`src/rtl/arm_pkg.sv`:
```
// ---------------------------------------------------------------------------
// arm_pkg
//   Shared definitions for the ARM core pipeline:
//     - EXE_CMD_W and the ALU command encodings driven by ID into EXE
//     - NZCV bit positions inside the 4-bit status value
//     - id_exe_ctrl_t: the decoded control bits carried from ID to EXE
// ---------------------------------------------------------------------------
package arm_pkg;

   localparam int EXE_CMD_W = 4;

   // ALU commands. Several opcodes share an ALU operation: CMP is a SUB
   // without writeback, TST an AND without writeback, LDR/STR use ADD for
   // address generation.
   localparam logic [EXE_CMD_W-1:0] EXE_MOV = 4'b0001;
   localparam logic [EXE_CMD_W-1:0] EXE_MVN = 4'b1001;
   localparam logic [EXE_CMD_W-1:0] EXE_ADD = 4'b0010;
   localparam logic [EXE_CMD_W-1:0] EXE_ADC = 4'b0011;
   localparam logic [EXE_CMD_W-1:0] EXE_SUB = 4'b0100;
   localparam logic [EXE_CMD_W-1:0] EXE_SBC = 4'b0101;
   localparam logic [EXE_CMD_W-1:0] EXE_AND = 4'b0110;
   localparam logic [EXE_CMD_W-1:0] EXE_ORR = 4'b0111;
   localparam logic [EXE_CMD_W-1:0] EXE_EOR = 4'b1000;
   localparam logic [EXE_CMD_W-1:0] EXE_CMP = 4'b0100;
   localparam logic [EXE_CMD_W-1:0] EXE_TST = 4'b0110;
   localparam logic [EXE_CMD_W-1:0] EXE_LDR = 4'b0010;
   localparam logic [EXE_CMD_W-1:0] EXE_STR = 4'b0010;

   // NZCV bit indices within sr_in / sr_out.
   localparam int SR_N = 3;
   localparam int SR_Z = 2;
   localparam int SR_C = 1;
   localparam int SR_V = 0;

   // Control bits that must never take effect for a bubble.
   typedef struct packed {
      logic valid;
      logic wb_en;
      logic mem_r_en;
      logic mem_w_en;
      logic b;
      logic s;
   } id_exe_ctrl_t;

endpackage : arm_pkg

```
`src/rtl/id_exe_stage_reg_sat_counter.sv`:
```
// ---------------------------------------------------------------------------
// sat_counter
//   W-bit up counter that sticks at all-ones instead of wrapping.
//   Ports:
//     clk   in   rising-edge clock
//     rst   in   synchronous, active-high clear
//     inc   in   count this cycle
//     count out  current value
// ---------------------------------------------------------------------------
module sat_counter #(
   parameter int W = 16
) (
   input  logic         clk,
   input  logic         rst,
   input  logic         inc,
   output logic [W-1:0] count
);

   always_ff @(posedge clk) begin
      if (rst) begin
         count <= '0;
      end else if (inc && (count != {W{1'b1}})) begin
         count <= count + 1'b1;
      end
   end

endmodule : sat_counter

```
`src/rtl/id_exe_stage_reg.sv`:
```
// ---------------------------------------------------------------------------
// id_exe_stage_reg
//   Pipeline register between decode (ID) and execute (EXE).
//   Edge priority: rst > flush > freeze > load.
//     rst    : clear everything, counters included
//     flush  : insert an all-zero bubble; bubble_cnt counts killed valid
//              instructions
//     freeze : hold every output; stall_cnt counts frozen cycles
//     load   : capture the ID fields; when valid_in=0 the control bits are
//              forced low so the captured slot has no side effects
//   All outputs are registered (1-cycle latency, no input-to-output path).
//
//   Optional build macro ID_EXE_FWD_EN adds forwarding fields:
//     src1_in/src2_in -> src1_out/src2_out, and two_src_out.
//
//   Ports:
//     clk, rst                      clock, sync active-high reset
//     freeze, flush                 hazard stall, branch flush
//     valid_in, wb_en_in, mem_r_en_in, mem_w_en_in, b_in, s_in  control
//     exe_cmd_in[4]                 ALU command
//     pc_in, val_rn_in, val_rm_in   PC+4 and operands (DATA_W)
//     imm_in, shift_operand_in[12]  immediate flag, instr[11:0]
//     dest_in[4], sr_in[4]          destination reg, NZCV
//     *_out                         registered copies of the above
//     is_memory_ins_out             registered mem_r_en | mem_w_en
//     bubble_cnt, stall_cnt         saturating perf counters (CNT_W)
// ---------------------------------------------------------------------------
module id_exe_stage_reg
   import arm_pkg::*;
#(
   parameter int DATA_W = 32,
   parameter int CNT_W  = 16
) (
   input  logic                 clk,
   input  logic                 rst,
   input  logic                 freeze,
   input  logic                 flush,
   input  logic                 valid_in,
   input  logic                 wb_en_in,
   input  logic                 mem_r_en_in,
   input  logic                 mem_w_en_in,
   input  logic                 b_in,
   input  logic                 s_in,
   input  logic [EXE_CMD_W-1:0] exe_cmd_in,
   input  logic [DATA_W-1:0]    pc_in,
   input  logic [DATA_W-1:0]    val_rn_in,
   input  logic [DATA_W-1:0]    val_rm_in,
   input  logic                 imm_in,
   input  logic [11:0]          shift_operand_in,
   input  logic [3:0]           dest_in,
   input  logic [3:0]           sr_in,
`ifdef ID_EXE_FWD_EN
   input  logic [3:0]           src1_in,
   input  logic [3:0]           src2_in,
   output logic [3:0]           src1_out,
   output logic [3:0]           src2_out,
   output logic                 two_src_out,
`endif
   output logic                 valid_out,
   output logic                 wb_en_out,
   output logic                 mem_r_en_out,
   output logic                 mem_w_en_out,
   output logic                 b_out,
   output logic                 s_out,
   output logic [EXE_CMD_W-1:0] exe_cmd_out,
   output logic [DATA_W-1:0]    pc_out,
   output logic [DATA_W-1:0]    val_rn_out,
   output logic [DATA_W-1:0]    val_rm_out,
   output logic                 imm_out,
   output logic [11:0]          shift_operand_out,
   output logic [3:0]           dest_out,
   output logic [3:0]           sr_out,
   output logic                 is_memory_ins_out,
   output logic [CNT_W-1:0]     bubble_cnt,
   output logic [CNT_W-1:0]     stall_cnt
);

   id_exe_ctrl_t ctrl_in;
   id_exe_ctrl_t ctrl_q;
   logic         is_mem_q;

   // Gate every control bit with valid_in so an empty slot can never write
   // a register, touch memory or branch.
   always_comb begin
      ctrl_in          = '0;
      ctrl_in.valid    = valid_in;
      ctrl_in.wb_en    = wb_en_in    & valid_in;
      ctrl_in.mem_r_en = mem_r_en_in & valid_in;
      ctrl_in.mem_w_en = mem_w_en_in & valid_in;
      ctrl_in.b        = b_in        & valid_in;
      ctrl_in.s        = s_in        & valid_in;
   end

   always_ff @(posedge clk) begin
      if (rst || flush) begin
         ctrl_q            <= '0;
         is_mem_q          <= 1'b0;
         exe_cmd_out       <= '0;
         pc_out            <= '0;
         val_rn_out        <= '0;
         val_rm_out        <= '0;
         imm_out           <= 1'b0;
         shift_operand_out <= '0;
         dest_out          <= '0;
         sr_out            <= '0;
      end else if (!freeze) begin
         ctrl_q            <= ctrl_in;
         // Taken from the gated inputs, not from the registered outputs.
         is_mem_q          <= ctrl_in.mem_r_en | ctrl_in.mem_w_en;
         exe_cmd_out       <= exe_cmd_in;
         pc_out            <= pc_in;
         val_rn_out        <= val_rn_in;
         val_rm_out        <= val_rm_in;
         imm_out           <= imm_in;
         shift_operand_out <= shift_operand_in;
         dest_out          <= dest_in;
         sr_out            <= sr_in;
      end
   end

`ifdef ID_EXE_FWD_EN
   // Forwarding fields follow the data path. two_src_out is a hint to the
   // forwarding unit that Rm is read (register operand or store data); it
   // is taken from the raw mem_w_en_in since valid_out already qualifies it.
   always_ff @(posedge clk) begin
      if (rst || flush) begin
         src1_out    <= '0;
         src2_out    <= '0;
         two_src_out <= 1'b0;
      end else if (!freeze) begin
         src1_out    <= src1_in;
         src2_out    <= src2_in;
         two_src_out <= ~imm_in | mem_w_en_in;
      end
   end
`endif

   assign valid_out         = ctrl_q.valid;
   assign wb_en_out         = ctrl_q.wb_en;
   assign mem_r_en_out      = ctrl_q.mem_r_en;
   assign mem_w_en_out      = ctrl_q.mem_w_en;
   assign b_out             = ctrl_q.b;
   assign s_out             = ctrl_q.s;
   assign is_memory_ins_out = is_mem_q;

   // A bubble is counted only when flush kills a real instruction.
   sat_counter #(.W(CNT_W)) u_bubble_cnt (
      .clk   (clk),
      .rst   (rst),
      .inc   (flush & valid_in),
      .count (bubble_cnt)
   );

   // Flush wins over freeze, so a flushed cycle is not a stall.
   sat_counter #(.W(CNT_W)) u_stall_cnt (
      .clk   (clk),
      .rst   (rst),
      .inc   (freeze & ~flush),
      .count (stall_cnt)
   );

endmodule : id_exe_stage_reg

```
`config.mk`:
```
export PLATFORM = asap7
export DESIGN_NAME = id_exe_stage_reg
export DESIGN_NICKNAME = d
export VERILOG_FILES = /design/src/rtl/arm_pkg.sv /design/src/rtl/id_exe_stage_reg_sat_counter.sv /design/src/rtl/id_exe_stage_reg.sv
export SDC_FILE = /design/constraint.sdc
export NUM_CORES = 1
export LEC_CHECK = 0
export BUFFER_PORTS_ARGS = -buffer_cell BUFx2_ASAP7_75t_R
export CORE_UTILIZATION = 40
export CORNER = TC
export CTS_CLUSTER_DIAMETER = 15
export DETAILED_ROUTE_END_ITERATION = 16
export GPL_TIMING_DRIVEN = 1
export HOLD_SLACK_MARGIN = 3.0
export PLACE_DENSITY_LB_ADDON = 0.12
export SLEW_MARGIN = 20
export SYNTH_ARGS = -nofsm -noshare
export SYNTH_HDL_FRONTEND = slang
export SYNTH_SLANG_ARGS = --single-unit
```
`constraint.sdc`:
```
# times in ps, capacitances in fF
create_clock -name clk -period 910 [get_ports clk]
set_clock_uncertainty 20 [all_clocks]
set_input_delay 273 -clock clk [delete_from_list [all_inputs] [get_ports clk]]
set_output_delay 273 -clock clk [all_outputs]
set_load 3 [all_outputs]
```
# After elaboration in Yosys (flattened, before gate mapping)
# Cells that the tools add are included.
dict set report op_classes {
  n_addsub 2
  eq_ne 2
  bitwise 9
  reduce_logical 3
}
# op n
set ops {}
lappend ops {{$add A16 B1 Y16 const B} 2}
lappend ops {{$ne A16 B16 Y1 const B} 2}
lappend ops {{$and A1 B1 Y1} 7}
lappend ops {{$logic_and A1 B1 Y1} 2}
lappend ops {{$logic_or A1 B1 Y1} 1}
lappend ops {{$not A1 Y1} 1}
lappend ops {{$or A1 B1 Y1} 1}
dict set report word_totals {
  reg_bits 160
  elab_cells 33
}

# Logic depth before layout (Yosys ltp)
# Gate-level depths: netlist of run 1.
dict set report depth {
  ltp_word 3
  ltp_mapped 6
  ltp_nobuf 5
}

# By module
# A second synthesis of run 1 with hierarchy kept.
dict set report unflattened {
  hier_cells 755
  area_unflattened_um2 100.092
}
# module instances cells_per_inst area_each_um2
set by_module_without_submodules {}
lappend by_module_without_submodules {id_exe_stage_reg 1 565 73.935}
lappend by_module_without_submodules {sat_counter 2 95 13.078}

# Least setup slack after synthesis of run 1
# OpenSTA, ideal clock, no wires.
dict set report synth_timing {
  path_kind {input to register}
  startpoint {in freeze}
  endpoint {reg u_stall_cnt.count[15]}
  arrival_time_ps 452.8
  required_ps 868.5
  slack_ps 415.7
  path_stages 6
  n_path_buf 1
  cell_sequence {INVx1 OR4x1 BUFx3 OR4x1 OR3x1 AOI21x1}
}
dict set report synth_between {
  elab_chain_len 2
}
# element line
set synth_lines {}
lappend synth_lines {{from (decl)} id_exe_stage_reg.sv:36} ;# input logic freeze,
lappend synth_lines {{$and A1 B1 Y1} id_exe_stage_reg.sv:158} ;# .inc (freeze & ~flush),
lappend synth_lines {{$logic_and A1 B1 Y1} id_exe_stage_reg_sat_counter.sv:22} ;# end else if (inc && (count != {W{1'b1}})) begin
lappend synth_lines {{to (signal assigned)} id_exe_stage_reg_sat_counter.sv:23} ;# count <= count + 1'b1;
lappend synth_lines {{to (decl)} id_exe_stage_reg_sat_counter.sv:16} ;# output logic [W-1:0] count
# No other way between the ends.
# A chain may end at the register's enable or synchronous reset.

# Final worst setup path of run 1
dict set report layout_timing {
  startpoint {reg u_bubble_cnt.count[0]}
  endpoint {out bubble_cnt[0]}
}
# element line
set layout_lines {}
lappend layout_lines {{from (decl)} id_exe_stage_reg_sat_counter.sv:16}
lappend layout_lines {{from (signal assigned)} id_exe_stage_reg_sat_counter.sv:23}
lappend layout_lines {{to (decl)} id_exe_stage_reg.sv:74} ;# output logic [CNT_W-1:0] bubble_cnt,
# No word-level cell between the ends.

==> impl_metrics.env, run 1 <==
export IMPL_postSynthAreaPerCell_um2=0.129
export IMPL_antenna_left=0
export IMPL_status="finished, final reports clean"
export IMPL_syn2layout_area_growth_pct=29.6
export IMPL_globalRoute_totalOverflow=0
export IMPL_worst_slew_pin_slew_ps=279
export IMPL_power_leakage_uw=0.120
export IMPL_fin_ws_ps=412
export IMPL_clk_pin_slew_ps=17
export IMPL_numCtsBuffers=17
export IMPL_synth_seq_cells=160
export IMPL_m2_length_um=909
export IMPL_first_pass_iters=4
export IMPL_fmax_mhz=2010
export IMPL_ios=291
export IMPL_synth_area_um2=96.0
export IMPL_cts_root_buf="BUFx4"
export IMPL_path_class="reg -> out"
export IMPL_m3WireLength_um=929
export IMPL_ir_drop_mv=1.23
export IMPL_setup_violations=0
export IMPL_hold_viol=0
export IMPL_routabilityCongestion=0.546
export IMPL_die_w_um=17.5
export IMPL_reg2reg_from="u_stall_cnt.count[10]$_SDFFE_PP0P_"
export IMPL_cts_sinks=160
export IMPL_drive_gt1_share_pct=59.8
export IMPL_place_ws_ps=347
export IMPL_ys_warn_count=1
export IMPL_ys_seq_area_share_pct=48.6
export IMPL_critical_path_max_fanout=5
export IMPL_worstHoldPathType="reg -> reg"
export IMPL_cts_resized=0
export IMPL_clk_path_buf_depth=2
export IMPL_drtIter0Drc=168
export IMPL_port_buffers=290
export IMPL_insertion_delay_ps=86
export IMPL_via_count=7234
export IMPL_htree_levels=4
export IMPL_routed_top_layer="M5"
export IMPL_critPathCaptureType="output pin"
export IMPL_fin_crit_ps=498
export IMPL_grt_pass1_vias=6764
export IMPL_synth_distinct_cells=26
export IMPL_min_from="u_bubble_cnt.count[15]$_SDFFE_PP0P_"
export IMPL_dpl_hpwl_um=1610
export IMPL_synth_nets=877
export IMPL_fin_crit_sh_pct=54.7
export IMPL_maxCapViolations=0
export IMPL_core_area_um2=238
export IMPL_drc=0
export IMPL_crit_path_start="u_bubble_cnt.count[0]$_SDFFE_PP0P_"
export IMPL_postCtsSetupRepairBufs=0
export IMPL_grt_max_degree=129
export IMPL_rsz0062_at_grt="false"
export IMPL_routed_wl_m4_um=261
export IMPL_n_fill_cell=1291
export IMPL_rows=57
export IMPL_fin_setup_tns_ps=0
export IMPL_relSlewSlack_pct=12.8
export IMPL_grtUsageTotal_pct=8.84
export IMPL_cts_tree="built"
export IMPL_die_area_um2=306
export IMPL_syn_inst=746
export IMPL_start_kind="flop"
export IMPL_powerDensity_nw_per_um2=3910
export IMPL_crit_arrival_ps=205
export IMPL_drt_wirelength_per_cell_um=2.01
export IMPL_vias_per_cell=6.35
export IMPL_die_y_um=17.5
export IMPL_slew_violations=0
export IMPL_required_ps=617
export IMPL_hold_buffers=0
export IMPL_final_nets=1143
export IMPL_start_util_pct=40.4
export IMPL_wirelength_um=2290
export IMPL_grt_pass1_wl_um=3430
export IMPL_antenna_cells=0
[synthesized netlist by cell type, drive strengths merged]
cell type	n	area, um2
AND2	20	1.75
AO22	5	0.656
NOR3	3	0.481
OR3	8	0.700
AO21	5	0.437
AND4	1	0.102
AOI21	4	0.467
AO32	1	0.117
NAND2	9	0.787
OR4	15	1.53
OR2	125	10.9
OA211	125	14.6
INV	164	7.17
OAI21	4	0.467
OAI22	1	0.146
XNOR2	10	1.60
OA21	5	0.510
NOR2	10	0.875
OR5	2	0.233
DFFHQN	160	46.7
AOI211	4	0.700
AND5	2	0.233
BUF	47	3.44
AND3	16	1.41
[worst paths after layout]
check | to | slack [ps] | cells past startpoint
max | bubble_cnt[0] | 412 | 2
max reg2reg | u_stall_cnt.count[2]$_SDFFE_PP0P_ | 588 | 5
min reg2reg | u_bubble_cnt.count[15]$_SDFFE_PP0P_ | 36 | 1
min | u_bubble_cnt.count[15]$_SDFFE_PP0P_ | 36 | 1
[metrics by stage]
stage               utilization (%)  area, um2  hold WS, ps  instances  total power [uW]
floorplan                         -       96.0         33.3        746               263
global placement               49.4        117         36.3       1106               283
detailed placement             49.4        117         35.2       1106               283
CTS                            52.2        124         35.6       1138               490
global route                   52.3        124         37.6       1139               499
finish                         52.3        124         36.2       1139               487
[sequential cells by signal, summed over array words and instances, names as in the netlist, 4 cells and up]
signal,count
dest_out,4
exe_cmd_out,4
pc_out,32
shift_operand_out,12
sr_out,4
u_bubble_cnt.count,16
u_stall_cnt.count,16
val_rm_out,32
val_rn_out,32
[power breakdown]
part / total (uW) / internal (uW) / switching (uW)
clock network: 211 / 123 / 88.3
registers: 219 / 216 / 2.24
logic: 57.2 / 29.6 / 27.4
[routing by layer]
| metal | vias up | global-route usage [%] |
|---|---|---|
| M4 | 191 | 3.63 |
| M7 | - | 0 |
| M5 | 0 | 4.65 |
| M1 | 2932 | - |
| M6 | 0 | 0 |
| M2 | 3646 | 21.2 |
| M3 | 465 | 14.6 |
[worst max-delay path, cell delays in order (launching register included)]
cell	delay, ps
DFFHQNx1	71
INVx1	22
BUFx2	28
[final cells by class]
type                       count  area, um2  area share, %
timing repair buffer         294       21.9           17.6
clock buffer                  23       5.03           4.04
multi-input combinational    375       38.7           31.1
clock inverter                 9       1.59           1.28
tap                          114       3.32           2.67
sequential                   160       46.7           37.5
inverter                     164       7.20           5.79
[cell usage in the layout, fill, tap and decap left out, drive strengths merged]
master     n
BUF      317
INV      170
DFFHQN   160
OR2      125
OA211    125
AND2      20
AND3      16
OR4       15
NOR2      10
XNOR2     10
NAND2      9
OR3        8
OA21       5
AO21       5
AO22       5
AOI21      4
AOI211     4
OAI21      4
NOR3       3
CKINVDC    3
AND5       2
OR5        2
AO32       1
AND4       1
OAI22      1
[logic make-up (layout without fill, tap and decap cells)]
group / count (synthesis) / after routing / share of synthesized area (%)
AO/OA/AOI/OAI: 154 / 154 / 18.8
buffers and inverters: 211 / 490 / 11.1
AND/OR/NAND/NOR: 211 / 211 / 19.8
flip-flops: 160 / 160 / 48.6
XOR/XNOR: 10 / 10 / 1.67
(Power assumes the default switching activity.)
==> inputs of run 2 (changes only) <==
==> constraint.sdc (replaced) <==
# times in ps, capacitances in fF
create_clock -name clk -period 500 [get_ports clk]
set_clock_uncertainty 20 [all_clocks]
set_input_delay 150 -clock clk [delete_from_list [all_inputs] [get_ports clk]]
set_output_delay 150 -clock clk [all_outputs]
set_load 3 [all_outputs]
==> run 2 against run 1 <==
Against the previous run: power up 83%; combinational power up 84%; die area unchanged; first-iteration DRC count up 15%; core utilization up 0.16 points; final cell count about the same; clock power up 84%; worst setup slack worse by 290 ps; non-clock buffer count up 1; register-to-register slack worse by 420 ps; routed wire length down 0.70%; critical path type unchanged; highest routed layer unchanged.
==> impl_metrics.env, run 2 (same netlist as run 1, synthesis figures left out) <==
export IMPL_globalRoute_totalOverflow=0
export IMPL_grtUsageTotal_pct=8.83
export IMPL_dpl_hpwl_um=1610
export IMPL_drc=0
export IMPL_cts_root_buf="BUFx4"
export IMPL_setup_violations=0
export IMPL_cts_resized=0
export IMPL_required_ps=330
export IMPL_critical_path_max_fanout=4
export IMPL_relSlewSlack_pct=2.55
export IMPL_numCtsBuffers=17
export IMPL_utilization_pct=52.5
export IMPL_whs_ps=35.4
export IMPL_drt_wirelength_per_cell_um=2.00
export IMPL_drive_gt1_share_pct=59.8
export IMPL_gr_usage_m3_pct=15.0
export IMPL_n_fill_cell=1299
export IMPL_final_cell_mix="289 x BUFx2, 163 x INVx1, 160 x DFFHQNx1"
export IMPL_postCtsSetupRepairBufs=0
export IMPL_path_class="reg -> out"
export IMPL_crit_arrival_ps=204
export IMPL_final_nets=1144
export IMPL_htree_levels=4
export IMPL_clk_pin_slew_ps=18
export IMPL_fin_crit_sh_pct=74.9
export IMPL_insertion_delay_ps=85
export IMPL_grtUsagem4_pct=3.19
export IMPL_grt_use_m2_pct=20.7
export IMPL_fin_crit_ps=374
export IMPL_fin_setup_tns_ps=0
export IMPL_maxCapViolations=0
export IMPL_port_buffers=290
export IMPL_routabilityCongestion=0.540
export IMPL_hold_viol=0
export IMPL_drtIter0Drc=194
export IMPL_die_area_um2=306
export IMPL_rows=57
export IMPL_cts_sinks=160
export IMPL_grt_pass1_wl_um=3450
export IMPL_antenna_left=0
export IMPL_power_leakage_uw=0.121
export IMPL_start_util_pct=40.4
export IMPL_grt_max_degree=129
export IMPL_die_y_um=17.5
export IMPL_start_kind="flop"
export IMPL_worst_slew_pin_slew_ps=312
export IMPL_vias_per_cell=6.30
export IMPL_first_pass_iters=4
export IMPL_hold_buffers=0
export IMPL_top_regs="pc_out x32, val_rm_out x32, val_rn_out x32"
export IMPL_worstHoldPathType="reg -> reg"
export IMPL_top_usage_layer="M2"
export IMPL_fmax_mhz=2670
export IMPL_wirelength_um=2280
export IMPL_status="finished, final reports clean"
export IMPL_critPathCaptureType="output pin"
export IMPL_clk_path_buf_depth=2
export IMPL_ir_drop_mv=2.25
export IMPL_slew_violations=0
export IMPL_cts_tree="built"
export IMPL_rsz0062_at_grt="false"
export IMPL_grt_pass1_vias=6845
export IMPL_core_area_um2=238
export IMPL_antenna_cells=0
export IMPL_powerDensity_nw_per_um2=7150
export IMPL_via_count=7187
export IMPL_syn2layout_area_growth_pct=30.0
export IMPL_layout_cells_most_common="BUFx2"
export IMPL_die_w_um=17.5
export IMPL_ios=291
[run 2: worst paths after layout]
check | end | from | depth (start not counted) | slack (ps)
hold / removal | u_bubble_cnt.count[15]$_SDFFE_PP0P_ | u_bubble_cnt.count[15]$_SDFFE_PP0P_ | 1 | 35
hold reg to reg | u_bubble_cnt.count[15]$_SDFFE_PP0P_ | u_bubble_cnt.count[15]$_SDFFE_PP0P_ | 1 | 35
setup reg to reg | u_stall_cnt.count[15]$_SDFFE_PP0P_ | u_stall_cnt.count[3]$_SDFFE_PP0P_ | 5 | 173
setup / recovery | stall_cnt[2] | u_stall_cnt.count[2]$_SDFFE_PP0P_ | 2 | 126
[run 2: layout make-up]
class                           instances  area (um2)  area share (%)
Clock buffer                           24        5.23            4.20
Sequential cell                       160        46.7            37.4
Inverter                              164        7.20            5.77
Tap cell                              114        3.32            2.66
Clock inverter                          8        1.50            1.20
Multi-Input combinational cell        375        38.7            31.0
Timing Repair Buffer                  295        22.1            17.7
[run 2: worst max-delay path: stages, from the launching register on]
cell,delay (ps)
DFFHQNx1,60
INVx1,29
BUFx2,32
[run 2: per-layer routing]
layer	routed length, um	vias up
M7	0	-
M6	0	0
M5	205	0
M4	241	181
M3	925	423
M2	906	3649
M1	-	2934
[run 2: power by group]
group / total [uW] / leakage [uW] / internal, uW / switching [uW]
logic: 105 / 0.0762 / 54.9 / 49.9
clock network: 389 / 0.00901 / 229 / 160
registers: 398 / 0.0356 / 394 / 4.06
[run 2: stage by stage]
stage | instance area (um2) | total power (uW) | cells | setup slack (ps)
2_1_floorplan | 96.0 | 479 | 746 | 129
3_3_place_gp | 118 | 516 | 1107 | 114
3_5_place_dp | 118 | 515 | 1107 | 113
4_1_cts | 124 | 898 | 1139 | 123
5_1_grt | 125 | 914 | 1140 | 115
6_report | 125 | 892 | 1140 | 126
==> inputs of run 3 (changes only) <==
==> constraint.sdc (replaced) <==
# times in ps, capacitances in fF
create_clock -name clk -period 327 [get_ports clk]
set_clock_uncertainty 20 [all_clocks]
set_input_delay 98.1 -clock clk [delete_from_list [all_inputs] [get_ports clk]]
set_output_delay 98.1 -clock clk [all_outputs]
set_load 3 [all_outputs]
==> run 3 against run 2 <==
Against the previous run: first-iteration DRC count down 21%; sequential power rose by 53%; critical endpoint is now bubble_cnt[4]; design area rose by 3.2%; via count grew 3.2%; final cell count rose by 3.2%; largest power group is now clock; sequential share of layout area is 1.2 points lower; power up 63%; register-to-register slack got worse by 160 ps; hold slack got worse by 18 ps; core utilization increased by 1.7 points.
==> impl_metrics.env, run 3 (same netlist as run 1, synthesis figures left out) <==
export IMPL_status="finished, final reports clean"
export IMPL_fin_crit_sh_pct=97.2
export IMPL_maxCapViolations=0
export IMPL_drt_wirelength_per_cell_um=2.00
export IMPL_layout_cells_most_common="BUFx2"
export IMPL_vias_per_cell=6.30
export IMPL_power_leakage_uw=0.130
export IMPL_ios=291
export IMPL_setup_violations=0
export IMPL_drc=0
export IMPL_die_w_um=17.5
export IMPL_fin_setup_tns_ps=0
export IMPL_grt_pass1_vias=7013
export IMPL_top_regs="pc_out x32, val_rm_out x32, val_rn_out x32"
export IMPL_core_area_um2=238
export IMPL_ir_drop_mv=3.97
export IMPL_globalRoute_totalOverflow=0
export IMPL_final_cell_mix="283 x BUFx2, 160 x DFFHQNx1, 159 x INVx1"
export IMPL_powerDensity_nw_per_um2=11300
export IMPL_fin_crit_ps=318
export IMPL_cts_tree="built"
export IMPL_crit_arrival_ps=200
export IMPL_grtUsageTotal_pct=9.06
export IMPL_clk_pin_slew_ps=18
export IMPL_hold_viol=0
export IMPL_start_kind="flop"
export IMPL_n_fill_cell=1280
export IMPL_grt_pass1_wl_um=3520
export IMPL_antenna_left=0
export IMPL_htree_levels=4
export IMPL_worstHoldPathType="in -> reg"
export IMPL_utilization_pct=54.2
export IMPL_path_class="reg -> out"
export IMPL_required_ps=209
export IMPL_antenna_cells=0
export IMPL_rsz0062_at_grt="false"
export IMPL_cts_root_buf="BUFx4"
export IMPL_slew_violations=0
export IMPL_rows=57
export IMPL_routabilityCongestion=0.540
export IMPL_via_count=7417
export IMPL_wirelength_um=2350
export IMPL_worst_slew_pin_slew_ps=183
export IMPL_critPathCaptureType="output pin"
export IMPL_syn2layout_area_growth_pct=34.1
export IMPL_die_area_um2=306
export IMPL_relSlewSlack_pct=42.7
export IMPL_start_util_pct=40.4
export IMPL_cts_sinks=160
export IMPL_drive_gt1_share_pct=61.6
export IMPL_grt_max_degree=129
export IMPL_critical_path_max_fanout=4
export IMPL_first_pass_iters=4
export IMPL_die_y_um=17.5
export IMPL_fmax_mhz=3150
export IMPL_numCtsBuffers=17
export IMPL_dpl_hpwl_um=1690
export IMPL_final_nets=1181
export IMPL_drtIter0Drc=153
export IMPL_clk_path_buf_depth=2
export IMPL_port_buffers=290
export IMPL_insertion_delay_ps=85
[run 3: changes by cell type in the layout (fill, tap and decap cells not counted), sizes merged]
cell     before  now
INV         169  170
CKINVDC       3    0
BUF         319  358
[run 3: cell type report]
cell class	count	area (um2)	area share [%]
multi-input cells	375	38.7	30.1
clock buffers	26	6.43	4.99
well taps	114	3.32	2.58
flip-flops and latches	160	46.7	36.2
clock inverters	6	0.700	0.543
repair buffers	332	25.7	19.9
inverters	164	7.26	5.64
[run 3: timing repair]
item / in CTS / in global routing
endpoints found under the setup margin: 0 / 11
gates resized for setup: 0 / 10
hold buffers: 0 / 0
setup buffers: 0 / 12
[run 3: routing by layer]
layer | wire, um | GRT usage, %
M2 | 918 | 20.7
M3 | 988 | 15.9
M4 | 240 | 3.13
M5 | 208 | 5.16
M6 | 0 | 0
M7 | 0 | 0
[run 3: where the power goes]
part           total (uW)  switching [uW]  internal [uW]
Sequential            608            5.61            603
Clock                 680             247            433
Combinational         165            78.4           86.6
[run 3: metrics by stage]
step	hold WS, ps	cell area [um2]	worst slack (ps)	cells	total power, uW
2_1_floorplan	33.3	96.0	7.57	746	732
3_3_place_gp	37.6	120	5.35	1132	791
3_5_place_dp	36.8	120	3.94	1132	791
4_1_cts	13.7	127	2.10	1164	1460
5_1_grt	12.1	129	0.0847	1177	1480
6_report	17.2	129	9.12	1177	1450
[run 3: final timing paths]
check                                      startpoint                                   to  slack [ps]  cells after the start
setup / recovery   u_bubble_cnt.count[4]$_SDFFE_PP0P_                        bubble_cnt[4]           9                      3
hold / removal                                    rst   u_stall_cnt.count[15]$_SDFFE_PP0P_          17                      2
setup reg to reg    u_stall_cnt.count[2]$_SDFFE_PP0P_   u_stall_cnt.count[15]$_SDFFE_PP0P_          14                      5
hold reg to reg   u_bubble_cnt.count[15]$_SDFFE_PP0P_  u_bubble_cnt.count[15]$_SDFFE_PP0P_          37                      1
[run 3: critical path: stages, from the launching register on]
cell and delay (ps):
DFFHQNx1 54, BUFx3 25, INVx1 12, BUFx2 24
